Note: the PDK is modified. The flow below ran on ASAP7 with modified .lib files, in which the cells' delays, pin capacitances and power were randomly rescaled. The results are therefore not those of the original ASAP7. The other PDK files (.lef, .gds, wire RC) are unchanged.

<file path="src/rtl/reg_scoreboard_pkg.sv">
// Shared register-naming types and scoreboard defaults for the decode stage.
package reg_scoreboard_pkg;

    localparam int unsigned REG_COUNT = 32;
    localparam int unsigned REG_W     = $clog2(REG_COUNT);

    typedef logic [REG_W-1:0] regName_t;

    localparam int unsigned SB_MAX_OUTSTANDING = 4;

    // One-hot mask selecting a single architectural register.
    function automatic logic [REG_COUNT-1:0] reg_onehot(input regName_t r);
        return REG_COUNT'(1) << r;
    endfunction

endpackage

</file>
<file path="src/rtl/sb_hazard_check.sv">
// Combinational hazard evaluation: pending bits with same-cycle writeback bypass,
// RAW/WAW detection and the capacity check.
module sb_hazard_check
    import reg_scoreboard_pkg::*;
#(
    parameter int unsigned MAX_OUTSTANDING = SB_MAX_OUTSTANDING,
    parameter int unsigned CNT_W           = $clog2(MAX_OUTSTANDING + 1)
) (
    input  logic [REG_COUNT-1:0] pending,
    input  logic [CNT_W-1:0]     outstanding,
    input  logic                 wb_valid,
    input  regName_t             wb_rd,
    input  logic                 flush,
    input  logic                 issue_wen,
    input  regName_t             issue_rd,
    input  regName_t             rs1,
    input  regName_t             rs2,
    input  logic                 use_rs1,
    input  logic                 use_rs2,
    output logic                 raw_c,
    output logic                 waw_c,
    output logic                 full_c,
    output logic                 release_c
);

    logic [REG_COUNT-1:0] wb_mask;
    logic [REG_COUNT-1:0] eff;

    // Writeback releases its register in the same cycle (regfile writes on negedge).
    always_comb begin
        wb_mask = '0;
        if (wb_valid && !flush) begin
            wb_mask = reg_onehot(wb_rd);
        end
        eff = pending & ~wb_mask;
    end

    assign raw_c = (use_rs1 & eff[rs1]) | (use_rs2 & eff[rs2]);
    assign waw_c = issue_wen & eff[issue_rd];

    // Only a writeback that actually frees an entry makes room, so a stray
    // writeback can never let the counter run past its limit.
    assign release_c = wb_valid & ~flush & (wb_rd != '0) & pending[wb_rd];
    assign full_c    = (outstanding == CNT_W'(MAX_OUTSTANDING)) & ~release_c;

endmodule

</file>
<file path="src/rtl/reg_scoreboard.sv">
// Decode-stage register scoreboard: tracks in-flight destination registers
// until writeback and stalls decode on RAW/WAW hazards or a full tracker.
module reg_scoreboard
    import reg_scoreboard_pkg::*;
#(
    parameter int unsigned MAX_OUTSTANDING = SB_MAX_OUTSTANDING,
    parameter int unsigned CNT_W           = $clog2(MAX_OUTSTANDING + 1)
) (
    input  logic             clk,
    input  logic             rst,
    input  logic             issue_valid,
    input  regName_t         issue_rd,
    input  logic             issue_wen,
    input  regName_t         rs1,
    input  regName_t         rs2,
    input  logic             use_rs1,
    input  logic             use_rs2,
    input  logic             wb_valid,
    input  regName_t         wb_rd,
    input  logic             flush,
    output logic             stall,
    output logic             issue_ack,
    output logic [CNT_W-1:0] outstanding,
    output logic             busy,
    output logic             err
);

    logic [REG_COUNT-1:0] pending;
    logic [REG_COUNT-1:0] pending_nxt;
    logic [CNT_W-1:0]     cnt_nxt;
    logic                 raw_c;
    logic                 waw_c;
    logic                 full_c;
    logic                 release_c;
    logic                 set_c;
    logic                 wb_bad_c;

    sb_hazard_check #(
        .MAX_OUTSTANDING (MAX_OUTSTANDING),
        .CNT_W           (CNT_W)
    ) u_hazard (
        .pending     (pending),
        .outstanding (outstanding),
        .wb_valid    (wb_valid),
        .wb_rd       (wb_rd),
        .flush       (flush),
        .issue_wen   (issue_wen),
        .issue_rd    (issue_rd),
        .rs1         (rs1),
        .rs2         (rs2),
        .use_rs1     (use_rs1),
        .use_rs2     (use_rs2),
        .raw_c       (raw_c),
        .waw_c       (waw_c),
        .full_c      (full_c),
        .release_c   (release_c)
    );

    // Zero-latency handshake; both held low while reset is asserted.
    assign stall = ~rst & issue_valid & ~flush
                 & (raw_c | waw_c | (issue_wen & (issue_rd != '0) & full_c));
    assign issue_ack = ~rst & issue_valid & ~flush & ~stall;
    assign busy      = (outstanding != '0);

    assign set_c    = issue_ack & issue_wen & (issue_rd != '0);
    assign wb_bad_c = wb_valid & (wb_rd != '0) & ~pending[wb_rd];

    // Clear on writeback first, then set on issue so a same-register pair keeps the bit.
    always_comb begin
        pending_nxt = pending;
        cnt_nxt     = outstanding;
        if (release_c) begin
            pending_nxt[wb_rd] = 1'b0;
        end
        if (set_c) begin
            pending_nxt[issue_rd] = 1'b1;
        end
        pending_nxt[0] = 1'b0;
        unique case ({set_c, release_c})
            2'b10:   cnt_nxt = outstanding + CNT_W'(1);
            2'b01:   cnt_nxt = outstanding - CNT_W'(1);
            default: cnt_nxt = outstanding;
        endcase
    end

    always_ff @(posedge clk or posedge rst) begin
        if (rst) begin
            pending     <= '0;
            outstanding <= '0;
            err         <= 1'b0;
        end else if (flush) begin
            pending     <= '0;
            outstanding <= '0;
        end else begin
            pending     <= pending_nxt;
            outstanding <= cnt_nxt;
            if (wb_bad_c) begin
                err <= 1'b1;
            end
        end
    end

endmodule
</file>
<file path="config.mk">
export PLATFORM = asap7
export DESIGN_NAME = reg_scoreboard
export DESIGN_NICKNAME = d
export VERILOG_FILES = /design/src/rtl/reg_scoreboard_pkg.sv /design/src/rtl/sb_hazard_check.sv /design/src/rtl/reg_scoreboard.sv
export SDC_FILE = /design/constraint.sdc
export NUM_CORES = 1
export LEC_CHECK = 0
export ABC_AREA = 0
export BUFFER_PORTS_ARGS = -buffer_cell BUFx4_ASAP7_75t_R
export CAP_MARGIN = 0
export CORE_UTILIZATION = 55
export CORNER = TC
export CTS_CLUSTER_DIAMETER = 50
export DETAILED_ROUTE_END_ITERATION = 12
export GPL_ROUTABILITY_DRIVEN = 0
export GPL_TIMING_DRIVEN = 0
export PLACE_DENSITY = 0.9
export SETUP_SLACK_MARGIN = 50.0
export SLEW_MARGIN = 5
export SYNTH_ARGS = -nofsm -noshare
export SYNTH_HDL_FRONTEND = slang
export SYNTH_SLANG_ARGS = --single-unit
export TC_NLDM_LIB_FILES = /design/modified/asap7sc7p5t_AO_RVT_TT_nldm_211120.lib /design/modified/asap7sc7p5t_INVBUF_RVT_TT_nldm_220122.lib /design/modified/asap7sc7p5t_OA_RVT_TT_nldm_211120.lib /design/modified/asap7sc7p5t_SIMPLE_RVT_TT_nldm_211120.lib /design/modified/asap7sc7p5t_SEQ_RVT_TT_nldm_220123.lib
</file>
<file path="constraint.sdc">
# times in ps, capacitances in fF
create_clock -name clk -period 650 [get_ports clk]
set_input_delay 130 -clock clk [delete_from_list [all_inputs] [get_ports clk]]
set_output_delay 130 -clock clk [all_outputs]
set_load 0.5 [all_outputs]
</file>
<file path="asap7_excerpts/config.mk">
# Excerpt of asap7/config.mk
# The design's config.mk overrides what is set with ?=.
export DONT_USE_CELLS          = *x1p*_ASAP7* *xp*_ASAP7*
export DONT_USE_CELLS          += SDF* ICG*
export IO_PLACER_H             ?= M4
export IO_PLACER_V             ?= M5
export MIN_ROUTING_LAYER       ?= M2
export MIN_CLK_ROUTING_LAYER   ?= M4
export MAX_ROUTING_LAYER       ?= M7
</file>
<file path="asap7_excerpts/tech.lef">
# Excerpt of asap7/lef/asap7_tech_1x_201209.lef
LAYER M2
  TYPE ROUTING ;
  DIRECTION HORIZONTAL ;
  WIDTH 0.018 ;
  PITCH 0.045 0.036 ;
END M2
LAYER M3
  TYPE ROUTING ;
  DIRECTION VERTICAL ;
  PITCH 0.036 ;
  WIDTH 0.018 ;
END M3
LAYER M4
  TYPE ROUTING ;
  DIRECTION HORIZONTAL ;
  PITCH 0.048 ;
  WIDTH 0.024 ;
END M4
LAYER M5
  TYPE ROUTING ;
  DIRECTION VERTICAL ;
  PITCH 0.048 ;
  WIDTH 0.024 ;
END M5
LAYER M6
  TYPE ROUTING ;
  DIRECTION HORIZONTAL ;
  PITCH 0.064 ;
  WIDTH 0.032 ;
END M6
LAYER M7
  TYPE ROUTING ;
  DIRECTION VERTICAL ;
  PITCH 0.064 ;
  WIDTH 0.032 ;
  TYPE ROUTING ;
  DIRECTION VERTICAL ;
END M7
# Excerpt of asap7/lef/asap7sc7p5t_28_R_1x_220121a.lef
SITE asap7sc7p5t
  CLASS CORE ;
  SIZE 0.054 BY 0.270 ;
END asap7sc7p5t
</file>
<file path="asap7_excerpts/setRC.tcl">
# Excerpt of asap7/setRC.tcl
# kohm/um and fF/um, for estimates until the routed wires are extracted.
set_layer_rc -layer M2 -resistance 4.62311E-02 -capacitance 1.84542E-01
set_layer_rc -layer M3 -resistance 3.63251E-02 -capacitance 1.53955E-01
set_layer_rc -layer M4 -resistance 2.03083E-02 -capacitance 1.89434E-01
set_layer_rc -layer M5 -resistance 1.93005E-02 -capacitance 1.71593E-01
set_layer_rc -layer M6 -resistance 1.18619E-02 -capacitance 1.76146E-01
set_layer_rc -layer M7 -resistance 1.25311E-02 -capacitance 1.47030E-01
set_wire_rc -signal -resistance 3.23151E-02 -capacitance 1.73323E-01
set_wire_rc -clock -resistance 5.13971E-02 -capacitance 1.44549E-01
</file>
<file path="asap7_excerpts/modified/cells.lib">
/* modified .lib (not the original values) */
/* Excerpt of the modified library that the flow read. It holds, for a selection of cell families,
   the type with the most total area after synthesis of the first run. Some cells of the worst setup
   path after synthesis of the first run are included. Delay tables are given for some arcs of that
   path, cut to the rows and columns near its slews and loads. Where several tables fit an arc's
   edges, the slowest sets its delay; tables that set no delay on this path are left out. The other
   tables are samples, cut to their first index points. Units and nominal conditions, the same in
   each file, are given once. Other cells, attributes and tables are omitted. */
/* /design/modified/asap7sc7p5t_AO_RVT_TT_nldm_211120.lib (modified) */
library (asap7sc7p5t_AO_RVT_TT_nldm_211120) {
  delay_model : table_lookup;
  capacitive_load_unit (1,ff);
  leakage_power_unit : "1pW";
  time_unit : "1ps";
  voltage_unit : "1V";
  nom_voltage : 0.7;
  lu_table_template (delay_template_7x7_x1) {
    variable_1 : input_net_transition;
    variable_2 : total_output_net_capacitance;
  }
  cell (AO21x1_ASAP7_75t_R) {
    area : 0.08748;
    leakage_power () {
      value : 150.453;
    }
    pin (Y) {
      direction : output;
      function : "(A1 * A2) + (B)";
    }
    pin (A1) {
      direction : input;
      capacitance : 0.583826;
      rise_capacitance : 0.583826;
      fall_capacitance : 0.574853;
    }
    pin (A2) {
      direction : input;
      capacitance : 0.598521;
      rise_capacitance : 0.598521;
      fall_capacitance : 0.59809;
    }
    pin (B) {
      direction : input;
      capacitance : 0.599274;
      rise_capacitance : 0.592735;
      fall_capacitance : 0.599274;
    }
  }
  cell (AOI221x1_ASAP7_75t_R) {
    area : 0.20412;
    pin (Y) {
      direction : output;
      function : "(!A1 * !B1 * !C) + (!A1 * !B2 * !C) + (!A2 * !B1 * !C) + (!A2 * !B2 * !C)";
      timing () {
        related_pin : "B1";
        timing_sense : negative_unate;
        timing_type : combinational;
        when : "(A1 * !A2 * B2 * !C)";
        cell_rise (delay_template_7x7_x1) {
          index_1 ("20, 40");
          index_2 ("2.88, 5.76, 11.52");
          values ( \
            "40.6423, 63.6254, 109.232", \
            "47.629, 70.6617, 116.384" \
          );
        }
      }
    }
    pin (A1) {
      direction : input;
      capacitance : 0.926391;
      rise_capacitance : 0.908848;
      fall_capacitance : 0.926391;
    }
    pin (A2) {
      direction : input;
      capacitance : 0.877235;
      rise_capacitance : 0.868126;
      fall_capacitance : 0.877235;
    }
    pin (B1) {
      direction : input;
      capacitance : 0.926058;
      rise_capacitance : 0.912994;
      fall_capacitance : 0.926058;
    }
    pin (B2) {
      direction : input;
      capacitance : 0.88316;
      rise_capacitance : 0.876645;
      fall_capacitance : 0.88316;
    }
    pin (C) {
      direction : input;
      capacitance : 0.912717;
      rise_capacitance : 0.912717;
      fall_capacitance : 0.911944;
    }
  }
}
/* /design/modified/asap7sc7p5t_INVBUF_RVT_TT_nldm_220122.lib (modified) */
library (asap7sc7p5t_INVBUF_RVT_TT_nldm_211120) {
  lu_table_template (delay_template_7x7_x1) {
    variable_1 : input_net_transition;
    variable_2 : total_output_net_capacitance;
  }
  cell (BUFx2_ASAP7_75t_R) {
    area : 0.0729;
    leakage_power () {
      value : 188.268;
    }
    pin (Y) {
      direction : output;
      function : "A";
    }
    pin (A) {
      direction : input;
      capacitance : 0.68922;
      rise_capacitance : 0.68922;
      fall_capacitance : 0.689157;
    }
  }
  cell (BUFx6f_ASAP7_75t_R) {
    area : 0.1458;
    pin (Y) {
      direction : output;
      function : "A";
      timing () {
        related_pin : "A";
        timing_sense : positive_unate;
        timing_type : combinational;
        cell_fall (delay_template_7x7_x1) {
          index_1 ("5, 10");
          index_2 ("2.88, 5.76, 11.52");
          values ( \
            "12.5261, 14.3024, 17.2726", \
            "13.9718, 15.7496, 18.7258" \
          );
        }
      }
    }
    pin (A) {
      direction : input;
      capacitance : 1.5517;
      rise_capacitance : 1.55018;
      fall_capacitance : 1.5517;
    }
  }
  cell (INVx1_ASAP7_75t_R) {
    area : 0.04374;
    leakage_power () {
      value : 98.2249;
    }
    pin (Y) {
      direction : output;
      function : "!A";
      timing () {
        related_pin : "A";
        timing_sense : negative_unate;
        timing_type : combinational;
        cell_rise (delay_template_7x7_x1) {
          index_1 ("5, 10");
          index_2 ("0.72, 1.44, 2.88");
          values ( \
            "6.35458, 9.05395, 14.3295", \
            "8.00341, 10.6866, 15.9279" \
          );
        }
      }
    }
    pin (A) {
      direction : input;
      capacitance : 0.8617;
      rise_capacitance : 0.8617;
      fall_capacitance : 0.861309;
    }
  }
}
/* /design/modified/asap7sc7p5t_OA_RVT_TT_nldm_211120.lib (modified) */
library (asap7sc7p5t_OA_RVT_TT_nldm_211120) {
  lu_table_template (delay_template_7x7_x1) {
    variable_1 : input_net_transition;
    variable_2 : total_output_net_capacitance;
  }
  power_lut_template (power_template_7x7_x1) {
    variable_1 : input_transition_time;
    variable_2 : total_output_net_capacitance;
  }
  cell (OA211x2_ASAP7_75t_R) {
    area : 0.11664;
    pin (Y) {
      direction : output;
      function : "(A1 * B * C) + (A2 * B * C)";
      timing () {
        related_pin : "C";
        timing_sense : positive_unate;
        timing_type : combinational;
        when : "(A1 * A2 * B)";
        cell_fall (delay_template_7x7_x1) {
          index_1 ("10, 20");
          index_2 ("1.44, 2.88, 5.76");
          values ( \
            "32.8507, 36.3174, 41.7915", \
            "35.7884, 39.2514, 44.7001" \
          );
        }
      }
    }
    pin (A1) {
      direction : input;
      capacitance : 0.600353;
      rise_capacitance : 0.594241;
      fall_capacitance : 0.600353;
    }
    pin (A2) {
      direction : input;
      capacitance : 0.635797;
      rise_capacitance : 0.635481;
      fall_capacitance : 0.635797;
    }
    pin (B) {
      direction : input;
      capacitance : 0.484389;
      rise_capacitance : 0.484389;
      fall_capacitance : 0.476685;
    }
    pin (C) {
      direction : input;
      capacitance : 0.497478;
      rise_capacitance : 0.497478;
      fall_capacitance : 0.486903;
    }
  }
  cell (OA21x2_ASAP7_75t_R) {
    area : 0.10206;
    leakage_power () {
      value : 272.068;
    }
    pin (Y) {
      direction : output;
      function : "(A1 * B) + (A2 * B)";
      internal_power () {
        related_pin : "B";
        when : "(!A1 * A2)";
        rise_power (power_template_7x7_x1) {
          index_1 ("5, 10, 20");
          index_2 ("1.44, 2.88");
          values ( \
            "0.0995466, 0.104357", \
            "0.0974243, 0.10209", \
            "0.095026, 0.097186" \
          );
        }
      }
    }
    pin (A1) {
      direction : input;
      capacitance : 0.682261;
      rise_capacitance : 0.672988;
      fall_capacitance : 0.682261;
    }
    pin (A2) {
      direction : input;
      capacitance : 0.719416;
      rise_capacitance : 0.718227;
      fall_capacitance : 0.719416;
    }
    pin (B) {
      direction : input;
      capacitance : 0.704364;
      rise_capacitance : 0.704364;
      fall_capacitance : 0.695087;
    }
  }
}
/* /design/modified/asap7sc7p5t_SIMPLE_RVT_TT_nldm_211120.lib (modified) */
library (asap7sc7p5t_SIMPLE_RVT_TT_nldm_211120) {
  lu_table_template (delay_template_7x7_x1) {
    variable_1 : input_net_transition;
    variable_2 : total_output_net_capacitance;
  }
  power_lut_template (power_template_7x7_x1) {
    variable_1 : input_transition_time;
    variable_2 : total_output_net_capacitance;
  }
  cell (AND3x1_ASAP7_75t_R) {
    area : 0.08748;
    leakage_power () {
      value : 100.76;
    }
    pin (Y) {
      direction : output;
      function : "(A * B * C)";
      internal_power () {
        related_pin : "C";
        rise_power (power_template_7x7_x1) {
          index_1 ("5, 10");
          index_2 ("0.72, 1.44");
          values ( \
            "0.0615359, 0.0642202", \
            "0.0595123, 0.0620736" \
          );
        }
      }
    }
    pin (A) {
      direction : input;
      capacitance : 0.760784;
      rise_capacitance : 0.759942;
      fall_capacitance : 0.760784;
    }
    pin (B) {
      direction : input;
      capacitance : 0.713389;
      rise_capacitance : 0.713389;
      fall_capacitance : 0.69802;
    }
    pin (C) {
      direction : input;
      capacitance : 0.712454;
      rise_capacitance : 0.712454;
      fall_capacitance : 0.695667;
    }
  }
  cell (AND4x1_ASAP7_75t_R) {
    area : 0.10206;
    pin (Y) {
      direction : output;
      function : "(A * B * C * D)";
      timing () {
        related_pin : "D";
        timing_sense : positive_unate;
        timing_type : combinational;
        cell_fall (delay_template_7x7_x1) {
          index_1 ("20, 40, 80");
          index_2 ("0.72, 1.44");
          values ( \
            "21.2047, 23.8945", \
            "27.0787, 29.8743", \
            "35.0001, 37.9562" \
          );
        }
      }
    }
    pin (A) {
      direction : input;
      capacitance : 0.76706;
      rise_capacitance : 0.765567;
      fall_capacitance : 0.76706;
    }
    pin (B) {
      direction : input;
      capacitance : 0.712752;
      rise_capacitance : 0.712752;
      fall_capacitance : 0.698108;
    }
    pin (C) {
      direction : input;
      capacitance : 0.708602;
      rise_capacitance : 0.708602;
      fall_capacitance : 0.691556;
    }
    pin (D) {
      direction : input;
      capacitance : 0.732435;
      rise_capacitance : 0.732435;
      fall_capacitance : 0.715695;
    }
  }
  cell (NAND2x1_ASAP7_75t_R) {
    area : 0.08748;
    leakage_power () {
      value : 138.678;
    }
    pin (Y) {
      direction : output;
      function : "(!A) + (!B)";
      timing () {
        related_pin : "A";
        timing_sense : negative_unate;
        timing_type : combinational;
        cell_rise (delay_template_7x7_x1) {
          index_1 ("5, 10");
          index_2 ("0.72, 1.44");
          values ( \
            "10.896, 14.0084", \
            "12.6971, 15.9117" \
          );
        }
      }
    }
    pin (A) {
      direction : input;
      capacitance : 0.950576;
      rise_capacitance : 0.950576;
      fall_capacitance : 0.915812;
    }
    pin (B) {
      direction : input;
      capacitance : 0.950718;
      rise_capacitance : 0.949289;
      fall_capacitance : 0.950718;
    }
  }
  cell (NOR2x1_ASAP7_75t_R) {
    area : 0.08748;
    leakage_power () {
      value : 132.942;
    }
    pin (Y) {
      direction : output;
      function : "(!A * !B)";
      timing () {
        related_pin : "A";
        timing_sense : negative_unate;
        timing_type : combinational;
        cell_rise (delay_template_7x7_x1) {
          index_1 ("5, 10, 20");
          index_2 ("0.72, 1.44");
          values ( \
            "7.59685, 9.89336", \
            "8.8276, 11.1422", \
            "10.7817, 13.3573" \
          );
        }
      }
    }
    pin (A) {
      direction : input;
      capacitance : 1.01137;
      rise_capacitance : 0.97338;
      fall_capacitance : 1.01137;
    }
    pin (B) {
      direction : input;
      capacitance : 1.02735;
      rise_capacitance : 1.02735;
      fall_capacitance : 1.02486;
    }
  }
  cell (OR3x1_ASAP7_75t_R) {
    area : 0.08748;
    leakage_power () {
      value : 97.7986;
    }
    pin (Y) {
      direction : output;
      function : "(A) + (B) + (C)";
    }
    pin (A) {
      direction : input;
      capacitance : 0.67432;
      rise_capacitance : 0.67432;
      fall_capacitance : 0.67193;
    }
    pin (B) {
      direction : input;
      capacitance : 0.630491;
      rise_capacitance : 0.617587;
      fall_capacitance : 0.630491;
    }
    pin (C) {
      direction : input;
      capacitance : 0.630817;
      rise_capacitance : 0.616709;
      fall_capacitance : 0.630817;
    }
  }
  cell (OR4x1_ASAP7_75t_R) {
    area : 0.10206;
    pin (Y) {
      direction : output;
      function : "(A) + (B) + (C) + (D)";
      timing () {
        related_pin : "B";
        timing_sense : positive_unate;
        timing_type : combinational;
        cell_fall (delay_template_7x7_x1) {
          index_1 ("5, 10, 20");
          index_2 ("0.72, 1.44");
          values ( \
            "47.7298, 53.3848", \
            "49.1437, 54.8133", \
            "52.1755, 57.8298" \
          );
        }
      }
    }
    pin (A) {
      direction : input;
      capacitance : 0.679639;
      rise_capacitance : 0.679639;
      fall_capacitance : 0.675448;
    }
    pin (B) {
      direction : input;
      capacitance : 0.629115;
      rise_capacitance : 0.616824;
      fall_capacitance : 0.629115;
    }
    pin (C) {
      direction : input;
      capacitance : 0.624466;
      rise_capacitance : 0.612213;
      fall_capacitance : 0.624466;
    }
    pin (D) {
      direction : input;
      capacitance : 0.646644;
      rise_capacitance : 0.632463;
      fall_capacitance : 0.646644;
    }
  }
  cell (TIEHIx1_ASAP7_75t_R) {
    area : 0.04374;
    leakage_power () {
      value : 1.01713;
    }
    pin (H) {
      direction : output;
      function : "1";
    }
  }
  cell (XNOR2x2_ASAP7_75t_R) {
    area : 0.16038;
    leakage_power () {
      value : 409.209;
    }
    pin (Y) {
      direction : output;
      function : "(A * B) + (!A * !B)";
      timing () {
        related_pin : "A";
        timing_sense : positive_unate;
        timing_type : combinational;
        when : "B";
        cell_rise (delay_template_7x7_x1) {
          index_1 ("5, 10, 20");
          index_2 ("1.44, 2.88");
          values ( \
            "22.791, 26.6373", \
            "23.9926, 27.8385", \
            "26.3324, 30.1655" \
          );
        }
      }
    }
    pin (A) {
      direction : input;
      capacitance : 0.992108;
      rise_capacitance : 0.987761;
      fall_capacitance : 0.992108;
    }
    pin (B) {
      direction : input;
      capacitance : 0.959155;
      rise_capacitance : 0.959155;
      fall_capacitance : 0.852485;
    }
  }
}
/* /design/modified/asap7sc7p5t_SEQ_RVT_TT_nldm_220123.lib (modified) */
library (asap7sc7p5t_SEQ_RVT_TT_nldm_220123) {
  lu_table_template (delay_template_7x7) {
    variable_1 : input_net_transition;
    variable_2 : total_output_net_capacitance;
  }
  power_lut_template (passive_power_template_7x1) {
    variable_1 : input_transition_time;
  }
  cell (DFFASRHQNx1_ASAP7_75t_R) {
    area : 0.37908;
    leakage_power () {
      value : 285.669;
    }
    pin (QN) {
      direction : output;
      function : "IQN";
      timing () {
        related_pin : "CLK";
        timing_sense : non_unate;
        timing_type : rising_edge;
        cell_rise (delay_template_7x7) {
          index_1 ("5, 10, 20");
          index_2 ("0.72, 1.44");
          values ( \
            "41.5417, 45.7428", \
            "42.9387, 47.1384", \
            "45.6565, 49.8703" \
          );
        }
      }
    }
    pin (CLK) {
      direction : input;
      capacitance : 0.536963;
      rise_capacitance : 0.536963;
      fall_capacitance : 0.534871;
      internal_power () {
        when : "(!D * !RESETN * !SETN * !QN)";
        rise_power (passive_power_template_7x1) {
          index_1 ("5, 10");
          values ( \
            "0.176229, 0.174311" \
          );
        }
      }
    }
    pin (D) {
      direction : input;
      capacitance : 0.651548;
      rise_capacitance : 0.651548;
      fall_capacitance : 0.648156;
    }
    pin (RESETN) {
      direction : input;
      capacitance : 0.858156;
      rise_capacitance : 0.858156;
      fall_capacitance : 0.855296;
    }
    pin (SETN) {
      direction : input;
      capacitance : 1.25216;
      rise_capacitance : 1.2496;
      fall_capacitance : 1.25216;
    }
    ff (IQN,IQNN) {
      clear : "!SETN";
      clocked_on : "CLK";
      next_state : "!D";
      preset : "!RESETN";
    }
  }
}
</file>
The following results are with the modified .lib, not the original.
Use of the excerpt's cells after synthesis of the first run
{ "synth_cell_usage": {"columns": ["cell_type", "n", "total_area_um2"], "rows": [
  ["DFFASRHQNx1", 35, 13.268],
  ["OA21x2", 57, 5.817],
  ["OA211x2", 48, 5.599],
  ["AND3x1", 46, 4.024],
  ["NAND2x1", 33, 2.887],
  ["INVx1", 60, 2.624],
  ["AO21x1", 28, 2.449],
  ["BUFx2", 28, 2.041],
  ["OR3x1", 21, 1.837],
  ["AND4x1", 15, 1.531],
  ["OR4x1", 13, 1.327],
  ["NOR2x1", 12, 1.050],
  ["AOI221x1", 3, 0.612],
  ["XNOR2x2", 1, 0.160],
  ["BUFx6f", 1, 0.146],
  ["TIEHIx1", 1, 0.044],
  ["other types (20)", 92, 11.110],
  ["total", 494, 56.527]
]} }

Cell delays on the worst setup path before layout of the first run
OpenSTA, ideal clock, no wires.
{ "synth_path_start": {"path_type": "input to output", "port_arrival_ps": 130.0} }
{ "synth_path_arcs": {"columns": ["cell_type", "arc", "edge_in_out", "input_transition_ps", "fanout", "load_fF", "arc_delay_ps", "t_out_ps"], "rows": [
  ["BUFx6f", "A -> Y", "fall -> fall", 0.0, 10, 8.43, 14.2, 144.2],
  ["OR3x2", "A -> Y", "fall -> fall", 11.3, 6, 3.68, 55.7, 199.9],
  ["OR5x1", "E -> Y", "fall -> fall", 31.0, 4, 2.59, 84.2, 284.1],
  ["AND4x1", "D -> Y", "fall -> fall", 41.0, 1, 0.63, 26.9, 311.0],
  ["OR4x1", "B -> Y", "fall -> fall", 8.8, 1, 0.49, 47.0, 358.0],
  ["OA211x2", "C -> Y", "fall -> fall", 17.2, 1, 0.68, 33.1, 391.1],
  ["OR4x1", "A -> Y", "fall -> fall", 11.0, 2, 1.47, 51.4, 442.5],
  ["AOI221x1", "B1 -> Y", "fall -> rise", 27.2, 5, 3.58, 48.8, 491.3],
  ["AND5x1", "E -> Y", "rise -> rise", 75.5, 1, 0.50, 47.4, 538.7]
]} }
{ "synth_capture": {"arrival_ps": 538.7, "required_time_ps": 520.0, "slack_ps": -18.7} }

The following results are with the modified .lib, not the original.
==> metrics.csv, run 1 <==
metric;value;unit
length in cells of the worst reg-to-reg path;14;
clock buffer depth;2;
crit path launch;wb_rd[1];
cells after synthesis;494;
area grow syn2layout;19.6;%
RSZ-0062 raised after global routing;yes;
M2 WL;462;microns
R2R Path Start;pending[18]$_DFF_PP0_;
Final Cell Area;67.6;sq um
worst rel slew slack;68.8;%
GRT Overall Usage;14.6;%
vias in the first global route;5154;
WHS Endpoint;err$_DFFE_PP0P_;
max cap viols;0;
drt wl/cell;2.79;microns
Worst setup SP type;input pin;
Period minus WS final;684;ps
Crit-path slowest cell;OR4x1;
number of synthesized register bits;35;
hold wc startpoint;err$_DFFE_PP0P_;
Root Buffer;BUFx2;
fin util;67.0;%
Max Clk Rate;1460;MHz
crit end category;output port;
hold crit path type;reg -> reg;
std cell rows;37;
Top Ports;35;
fraction of layout cells with a size suffix above 1;41.1;%
antenna-violating nets left;0;
Port Buffers;31;
Crit Path Category;in -> out;
synth top area cells;DFFASRHQNx1 (23%), OA21x2 (10%), OA211x2 (9.9%);
final worst path period share;105;%
CP max stage delay;69;ps
CP most frequent cell;BUFx3;
M3 wire length;867;microns
WL final;1860;microns
final HPWL from detailed placement;1340;microns
commonest non-fill, non-tap cells in the layout;INVx1 (58), OA21x2 (57), OA211x2 (48), AND3x1 (46);
mean post-synth cell area;0.114;sq um
first-pass GRT wire length;2700;microns
failing checks;setup timing;
Core ar.;101;sq um
Post-Place Cells;635;
VDD IR-drop max;0.989;mV
final-stage net count;620;
skew final;4.73;ps
clk sinks;35;
Worst Tran Pin Value;99.9;ps
CP max FO;4;
Initial DRT Pass Iterations;4;
via/cell ratio;9.01;
Synth Warn #;1;
Netlist cell types;36;
final setup margin;-33.9;ps
worst-skew pair later-pin latency;46;ps
Die Span Y;12.1;microns
starting density of the core;56.0;%
hold slack;67.3;ps
worst path arrival time;554;ps
outcome;finished with violations;
largest net degree at the start of global routing;16;
die span in x;12.1;microns
Layout fillers;515;
Num CTS Buffers;5;
Seq/Total Area, Yosys;23.5;%
total grt overflow;0;
placed inst area;64.0;sq um
# diodes;0;
worst path cell trace;BUFx4 -> OR2x2 -> OR3x1 -> BUFx3 -> OA211x2 -> OR3x1 -> AO33x2 -> OR4x1 -> AOI221x1 -> BUFx3 -> BUFx3 -> AOI21x1 -> BUFx5;
Final Hold Viols;0;
data required time at the worst endpoint;520;ps
Pwr Total;0.116;mW
Power Density;1720;nW/um^2
commonest non-fill, non-tap cell in the layout;INVx1;
dominant cell type by area after synthesis;DFFASRHQNx1;
drt drc;0;
CTS tree;built;
hold depth;2;
clock slew at reported path FFs;31;ps
Mapped Area;56.5;sq um
H-tree depth;2;
die area;147;sq um
DR WL M4;374;microns
Final setup violation count;2;
r2r setup slk;160;ps
post-route insts no fill;667;
leakage;80.2;nW
area share of the largest cell type after synthesis;23.5;%
1st-iter DRT viols;315;
Slew Viols, Final;0;
worst reg2reg path endpoint;pending[27]$_DFF_PP0_;
total number of vias;6010;
[timing repair]
action                     in CTS  in global routing
pin swaps                      13                 18
resized for setup              11                 19
hold endpoints to repair        0                  0
setup endpoints to repair      36                 36
setup buffers                   7                 14
hold buffers                    0                  0
cloned                          1                  2
[area by class of cell]
type                    count  area [sq um]  area share, %
inverters                  60          2.67           3.95
plain buffers              31          2.77           4.10
tie cells                  35          1.53           2.26
multi-input cells         367          38.4           56.8
clock buffers               7         0.510          0.755
well taps                  74          2.16           3.19
flip-flops and latches     35          13.3           19.6
clock inverters             1        0.0583         0.0863
repair buffers             57          6.21           9.19
[critical path: cells and delay by family]
family / cells / cell delay, ps
AND/OR/NAND/NOR: 4 / 191
AO/OA/AOI/OAI: 4 / 135
buffers and inverters: 5 / 96
[where the power goes]
group          leakage, nW  switching, mW  internal [mW]  total, mW
clock                0.757         0.0254         0.0110     0.0364
sequential            4.93       0.000860         0.0235     0.0244
combinational         74.5         0.0358         0.0194     0.0554
[kinds of logic after synthesis]
group	count (synthesis)	synth area share, %
flip-flops	35	23.5
AO/OA/AOI/OAI	185	37.9
other	1	0.0774
XOR/XNOR	1	0.284
buffers and inverters	91	8.82
AND/OR/NAND/NOR	181	29.5
[through the flow]
stage | setup slack (ps) | setup TNS (ps)
after global routing | -38.3 | -73.0
after detailed placement | -84.8 | -981
final | -33.9 | -65.3
after global placement | -81.9 | -842
after CTS | -48.2 | -84.9
after floorplan | -5.66 | -5.66
[registers in the layout, indices dropped and copies added (netlist names)]
register and count:
err 1, pending 31, outstanding 3
[routing by layer]
metal / up-vias / track usage [%] / share of wire (%)
M1: 2014 / - / -
M2: 2972 / 30.8 / 25
M3: 808 / 29.3 / 47
M4: 190 / 5.11 / 20
M5: 24 / 6.28 / 7.4
M6: 2 / 0 / 0.81
M7: - / 0.271 / 0.16
[synthesized netlist by cell type (all sizes together)]
library cell,instances
AND5,3
OR5,8
AO221,12
OA222,1
OAI21,2
OA221,1
OA211,48
INV,60
OAI22,2
OA21,57
AOI211,4
AO32,11
AOI221,3
AND3,47
OA33,1
NOR2,12
AO211,3
AND4,15
OR2,3
AOI21,10
AO21,29
DFFASRHQN,35
TIEHI,1
BUF,31
AND2,24
OR4,13
AO33,1
NAND2,33
OR3,22
NAND3,1
XNOR2,1
[worst max-delay path by stage]
stage / endpoint / slack [ps] / cells past startpoint
after floorplan: issue_ack / -6 / 9
after global placement: issue_ack / -82 / 11
after detailed placement: issue_ack / -85 / 11
after CTS: issue_ack / -48 / 10
after global routing: stall / -38 / 12
final: stall / -34 / 13
(Power assumes the default switching activity.)
==> inputs of run 2 (changes only) <==
Settings changed: REMOVE_ABC_BUFFERS from default to 1.
The following results are with the modified .lib, not the original.
==> run 2 against run 1 <==
  * The run still ends with setup timing unresolved
  * Global-route usage is 1.2 points lower
  * Hold slack worse by 0.29 ps
  * Die area stayed put
  * Sequential power hardly changed
  * Sequential share of layout area is 0.38 points higher
  * Fmax is 2.7% higher
  * Critical endpoint is now issue_ack
  * Highest routed layer is now M6
==> metrics.csv, run 2 (synthesized netlist as in run 1, its figures left out) <==
metric;value;unit
std cell rows;37;
GRT Overall Usage;13.4;%
final HPWL from detailed placement;1140;microns
Largest regs;pending (31), outstanding (3), err (1);
# diodes;0;
Final Hold Viols;0;
data required time at the worst endpoint;520;ps
final setup margin;-16.1;ps
max cap viols;0;
VDD IR-drop max;0.847;mV
cell family with most CP delay;simple AND/OR/NAND/NOR gates;
Reg with most FFs;pending;
Period minus WS final;666;ps
Top Ports;35;
Core ar.;101;sq um
post-route insts no fill;640;
WL final;1720;microns
Port Buffers;34;
hold crit path type;reg -> reg;
DR WL M4;364;microns
failing checks;setup timing;
fin util;65.7;%
antenna-violating nets left;0;
CP Buf/Inv Count;4;
Pwr Total;0.114;mW
commonest non-fill, non-tap cells in the layout;INVx1 (57), OA21x2 (57), OA211x2 (48), AND3x1 (45);
drt wl/cell;2.69;microns
worst-skew pair later-pin latency;46;ps
Final setup violation count;2;
clk sinks;35;
area grow syn2layout;17.3;%
H-tree depth;2;
M2 WL;458;microns
Initial DRT Pass Iterations;4;
Crit-path slowest cell;OR5x1;
CP max FO;12;
die span in x;12.1;microns
vias in the first global route;4944;
max reg flops;31;
Max Clk Rate;1500;MHz
starting density of the core;56.0;%
register area;13.3;sq um
CTS tree;built;
Final Cell Area;66.3;sq um
Crit Path Category;in -> out;
Worst Tran Pin Value;95.1;ps
worst path arrival time;536;ps
die area;147;sq um
total grt overflow;0;
Layout fillers;524;
total number of vias;5782;
Slew Viols, Final;0;
leakage;76.9;nW
1st-iter DRT viols;202;
worst path cell trace;BUFx12f -> BUFx3 -> NAND2x2 -> OR5x1 -> AND3x1 -> AO211x2 -> AO33x2 -> OR4x1 -> AOI221x1 -> BUFx3 -> AND5x2 -> BUFx4f;
Die Span Y;12.1;microns
largest net degree at the start of global routing;43;
clock slew at reported path FFs;31;ps
drt drc;0;
via/cell ratio;9.03;
fraction of layout cells with a size suffix above 1;40.3;%
RSZ-0062 raised after global routing;yes;
Worst setup SP type;input pin;
first-pass GRT wire length;2530;microns
placed inst area;61.6;sq um
final-stage net count;593;
CP max stage delay;73;ps
hold slack;67.0;ps
crit end category;output port;
M3 wire length;816;microns
Post-Place Cells;607;
Num CTS Buffers;5;
Root Buffer;BUFx2;
CP most frequent cell;BUFx3;
clock buffer depth;2;
worst rel slew slack;70.3;%
final worst path period share;102;%
outcome;finished with violations;
Power Density;1720;nW/um^2
skew final;4.75;ps
Multi-input gate area;38.8;sq um
run 2: what timing repair did:
item,CTS,global route
setup buffers,15,7
gates resized for setup,31,19
gates cloned,0,3
endpoints found under the setup margin,36,34
pin swaps,22,40
hold buffers,0,0
endpoints found under the hold margin,0,0
run 2: where the power goes:
part / total [mW] / leakage (nW) / switching, mW / internal [mW]
combinational: 0.0537 / 71.2 / 0.0352 / 0.0185
sequential: 0.0244 / 4.93 / 0.000870 / 0.0235
clock: 0.0359 / 0.757 / 0.0249 / 0.0110
run 2: final timing paths:
| kind | start | endpoint | slack (ps) | depth (start not counted) |
|---|---|---|---|---|
| worst max-delay path | wb_rd[2] | issue_ack | -16 | 12 |
| worst min-delay path | err$_DFFE_PP0P_ | err$_DFFE_PP0P_ | 67 | 2 |
| worst max register to register | pending[18]$_DFF_PP0_ | pending[3]$_DFF_PP0_ | 155 | 12 |
| worst min register to register | err$_DFFE_PP0P_ | err$_DFFE_PP0P_ | 67 | 2 |
| max in group asynchronous | rst | pending[9]$_DFF_PP0_ | 483 | 3 |
| min in group asynchronous | rst | err$_DFFE_PP0P_ | 107 | 2 |
run 2: cell type report:
cell class / instances / share of cell area (%)
clock buffer: 7 / 0.769
clock inverter: 1 / 0.0879
inverter: 60 / 4.29
multi-input combinational: 367 / 58.5
sequential: 35 / 20.0
tap: 74 / 3.25
tie: 35 / 2.31
timing repair buffer: 60 / 10.6
timing repair inverter: 1 / 0.132
run 2: layer usage:
metal  share of wire [%]  global-route usage [%]  vias up
M3                    47                    27.8      746
M1                     -                       -     1960
M2                    27                    30.2     2941
M4                    21                    4.03      130
M5                   4.6                    2.86        5
M7                     0                       0        -
M6                  0.12                       0        0
run 2: stage by stage:
step	TNS [ps]	setup slack [ps]
after floorplan	-3030	-106
after global placement	-6976	-222
after detailed placement	-7254	-228
after CTS	-53.2	-26.9
after global routing	-43.1	-21.6
final	-31.6	-16.1
run 2: worst reg2reg max path: stages, from the launching register on:
cell,delay (ps)
DFFASRHQNx1,66
INVx1,17
OA211x2,33
AO211x2,32
AO33x2,61
OR4x1,65
AOI221x1,29
BUFx3,21
BUFx6f,14
BUFx3,13
AND3x4,53
AO32x1,55
AND2x2,23
==> inputs of run 3 (changes only) <==
==> constraint.sdc (replaced) <==
# times in ps, capacitances in fF
create_clock -name clk -period 650 [get_ports clk]
set_input_delay 32.5 -clock clk [delete_from_list [all_inputs] [get_ports clk]]
set_output_delay 32.5 -clock clk [all_outputs]
set_load 0.5 [all_outputs]
The following results are with the modified .lib, not the original.
==> run 3 against run 2 <==
  * The run now ends clean
  * Die area stayed put
  * Utilization is 3.7 points lower
  * Fmax is 11% higher
  * Critical path type is now in -> reg
  * Largest cell class unchanged
==> metrics.csv, run 3 (synthesized netlist as in run 1, its figures left out) <==
metric;value;unit
max reg flops;31;
Final Hold Viols;0;
antenna-violating nets left;0;
placed inst area;61.6;sq um
RSZ-0062 raised after global routing;no;
std cell rows;37;
total grt overflow;0;
final setup margin;49.0;ps
worst rel slew slack;62.1;%
Pwr Total;0.107;mW
commonest non-fill, non-tap cells in the layout;INVx1 (59), OA21x2 (57), OA211x2 (48), AND3x1 (46);
worst-skew pair later-pin latency;45;ps
Largest regs;pending (31), outstanding (3), err (1);
Post-Place Cells;607;
starting density of the core;56.0;%
Core ar.;101;sq um
post-route insts no fill;618;
total number of vias;5529;
crit end category;flip-flop;
Port Buffers;34;
fraction of layout cells with a size suffix above 1;35.5;%
clock slew at reported path FFs;31;ps
worst path arrival time;631;ps
Reg power frac;22.8;%
pre-CTS setup slack;-126;ps
# diodes;0;
Max Clk Rate;1660;MHz
area grow syn2layout;10.7;%
1st-iter DRT viols;258;
via/cell ratio;8.95;
largest net degree at the start of global routing;43;
fin util;62.0;%
clock buffer depth;2;
Crit Path Category;in -> reg;
P_int;0.0485;mW
hold crit path type;in -> async;
Slew Viols, Final;0;
Num CTS Buffers;5;
Power Density;1710;nW/um^2
GRT Overall Usage;12.9;%
leakage;68.1;nW
final-stage net count;571;
vias in the first global route;4834;
final worst path period share;92.5;%
clk sinks;35;
Final Cell Area;62.6;sq um
DR WL M4;310;microns
outcome;finished clean;
Root Buffer;BUFx2;
Initial DRT Pass Iterations;4;
Worst Tran Pin Value;121;ps
data required time at the worst endpoint;680;ps
commonest non-fill, non-tap cell in the layout;INVx1;
Period minus WS final;601;ps
Final setup violation count;0;
cell family with most CP delay;simple AND/OR/NAND/NOR gates;
WL final;1610;microns
die area;147;sq um
Worst setup SP type;input pin;
die span in x;12.1;microns
final HPWL from detailed placement;1140;microns
Comb pwr share;43.8;%
drt drc;0;
CTS tree;built;
Die Span Y;12.1;microns
M2 WL;455;microns
VDD IR-drop max;0.835;mV
Top Ports;35;
hold buffer count at cts;0;
Reg with most FFs;pending;
CP Buf/Inv Count;2;
skew final;4.86;ps
H-tree depth;2;
Clk pwr share;33.4;%
Sw Share;54.6;%
CP max FO;39;
worst path cell trace;BUFx4 -> OR2x2 -> OR3x1 -> OA211x2 -> OR3x1 -> AO33x2 -> OR4x1 -> AOI221x1 -> BUFx3 -> AND3x4 -> AO32x1 -> AND2x2;
max cap viols;0;
first-pass GRT wire length;2450;microns
drt wl/cell;2.61;microns
CP most frequent cell;OR3x1;
Sw Pwr;0.0585;mW
CP max stage delay;82;ps
Crit-path slowest cell;OR3x1;
M3 wire length;787;microns
run 3: cell types whose count changed in the layout (fill, tap and decap cells not counted), sizes merged:
cell	before	now
BUF	67	46
INV	62	61
run 3: worst paths after layout:
kind / start / slack [ps] / end / depth (start not counted)
min: rst / 9 / err$_DFFE_PP0P_ / 2
min in group clk: issue_rd[2] / 53 / pending[27]$_DFF_PP0_ / 4
max in group asynchronous: rst / 582 / pending[8]$_DFF_PP0_ / 3
max reg2reg: pending[22]$_DFF_PP0_ / 146 / pending[3]$_DFF_PP0_ / 10
max: wb_rd[1] / 49 / pending[24]$_DFF_PP0_ / 12
min reg2reg: err$_DFFE_PP0P_ / 67 / err$_DFFE_PP0P_ / 2
run 3: worst reg2reg max path: stages, from the launching register on:
cell	delay [ps]
DFFASRHQNx1	65
NAND2x1	14
OA211x2	33
OA21x2	22
OR4x1	66
OA21x2	35
OR5x1	84
OA21x2	29
AND3x4	38
AO32x1	91
AND2x2	22
run 3: metal layers:
layer,part of all wire [%],vias up,global-route usage (%)
M7,0,-,0
M6,0.19,0,0
M5,3.3,7,2.31
M4,19,92,3.47
M3,49,684,27.3
M2,28,2830,29.3
M1,-,1916,-
run 3: power by group through the flow:
stage / logic, mW / clock network [mW] / registers, mW
floorplan: 0.0257 / 0 / 0.0251
global placement: 0.0438 / 0 / 0.0252
detailed placement: 0.0448 / 0 / 0.0252
CTS: 0.0451 / 0.0357 / 0.0244
global route: 0.0481 / 0.0376 / 0.0245
finish: 0.0469 / 0.0358 / 0.0244
run 3: what timing repair did:
item / CTS / global route
setup endpoints to repair: 36 / 26
pin swaps: 0 / 2
gates resized for setup: 4 / 1
setup buffers: 0 / 3
run 3: final cells by class:
type | count | area, sq um
Multi-Input combinational cell | 367 | 38.4
Fill cell | 556 | 38.3
Sequential cell | 35 | 13.3
Timing Repair Buffer | 39 | 4.02
Inverter | 60 | 2.65
Tap cell | 74 | 2.16
Tie cell | 35 | 1.53
Clock buffer | 7 | 0.510
Clock inverter | 1 | 0.0583
run 3: metrics by stage:
stage	hold WS (ps)	TNS [ps]
global placement	67.8	-3271
finish	8.78	0
floorplan	66.0	-16.7
CTS	10.5	0
global route	10.8	0
detailed placement	62.2	-3549
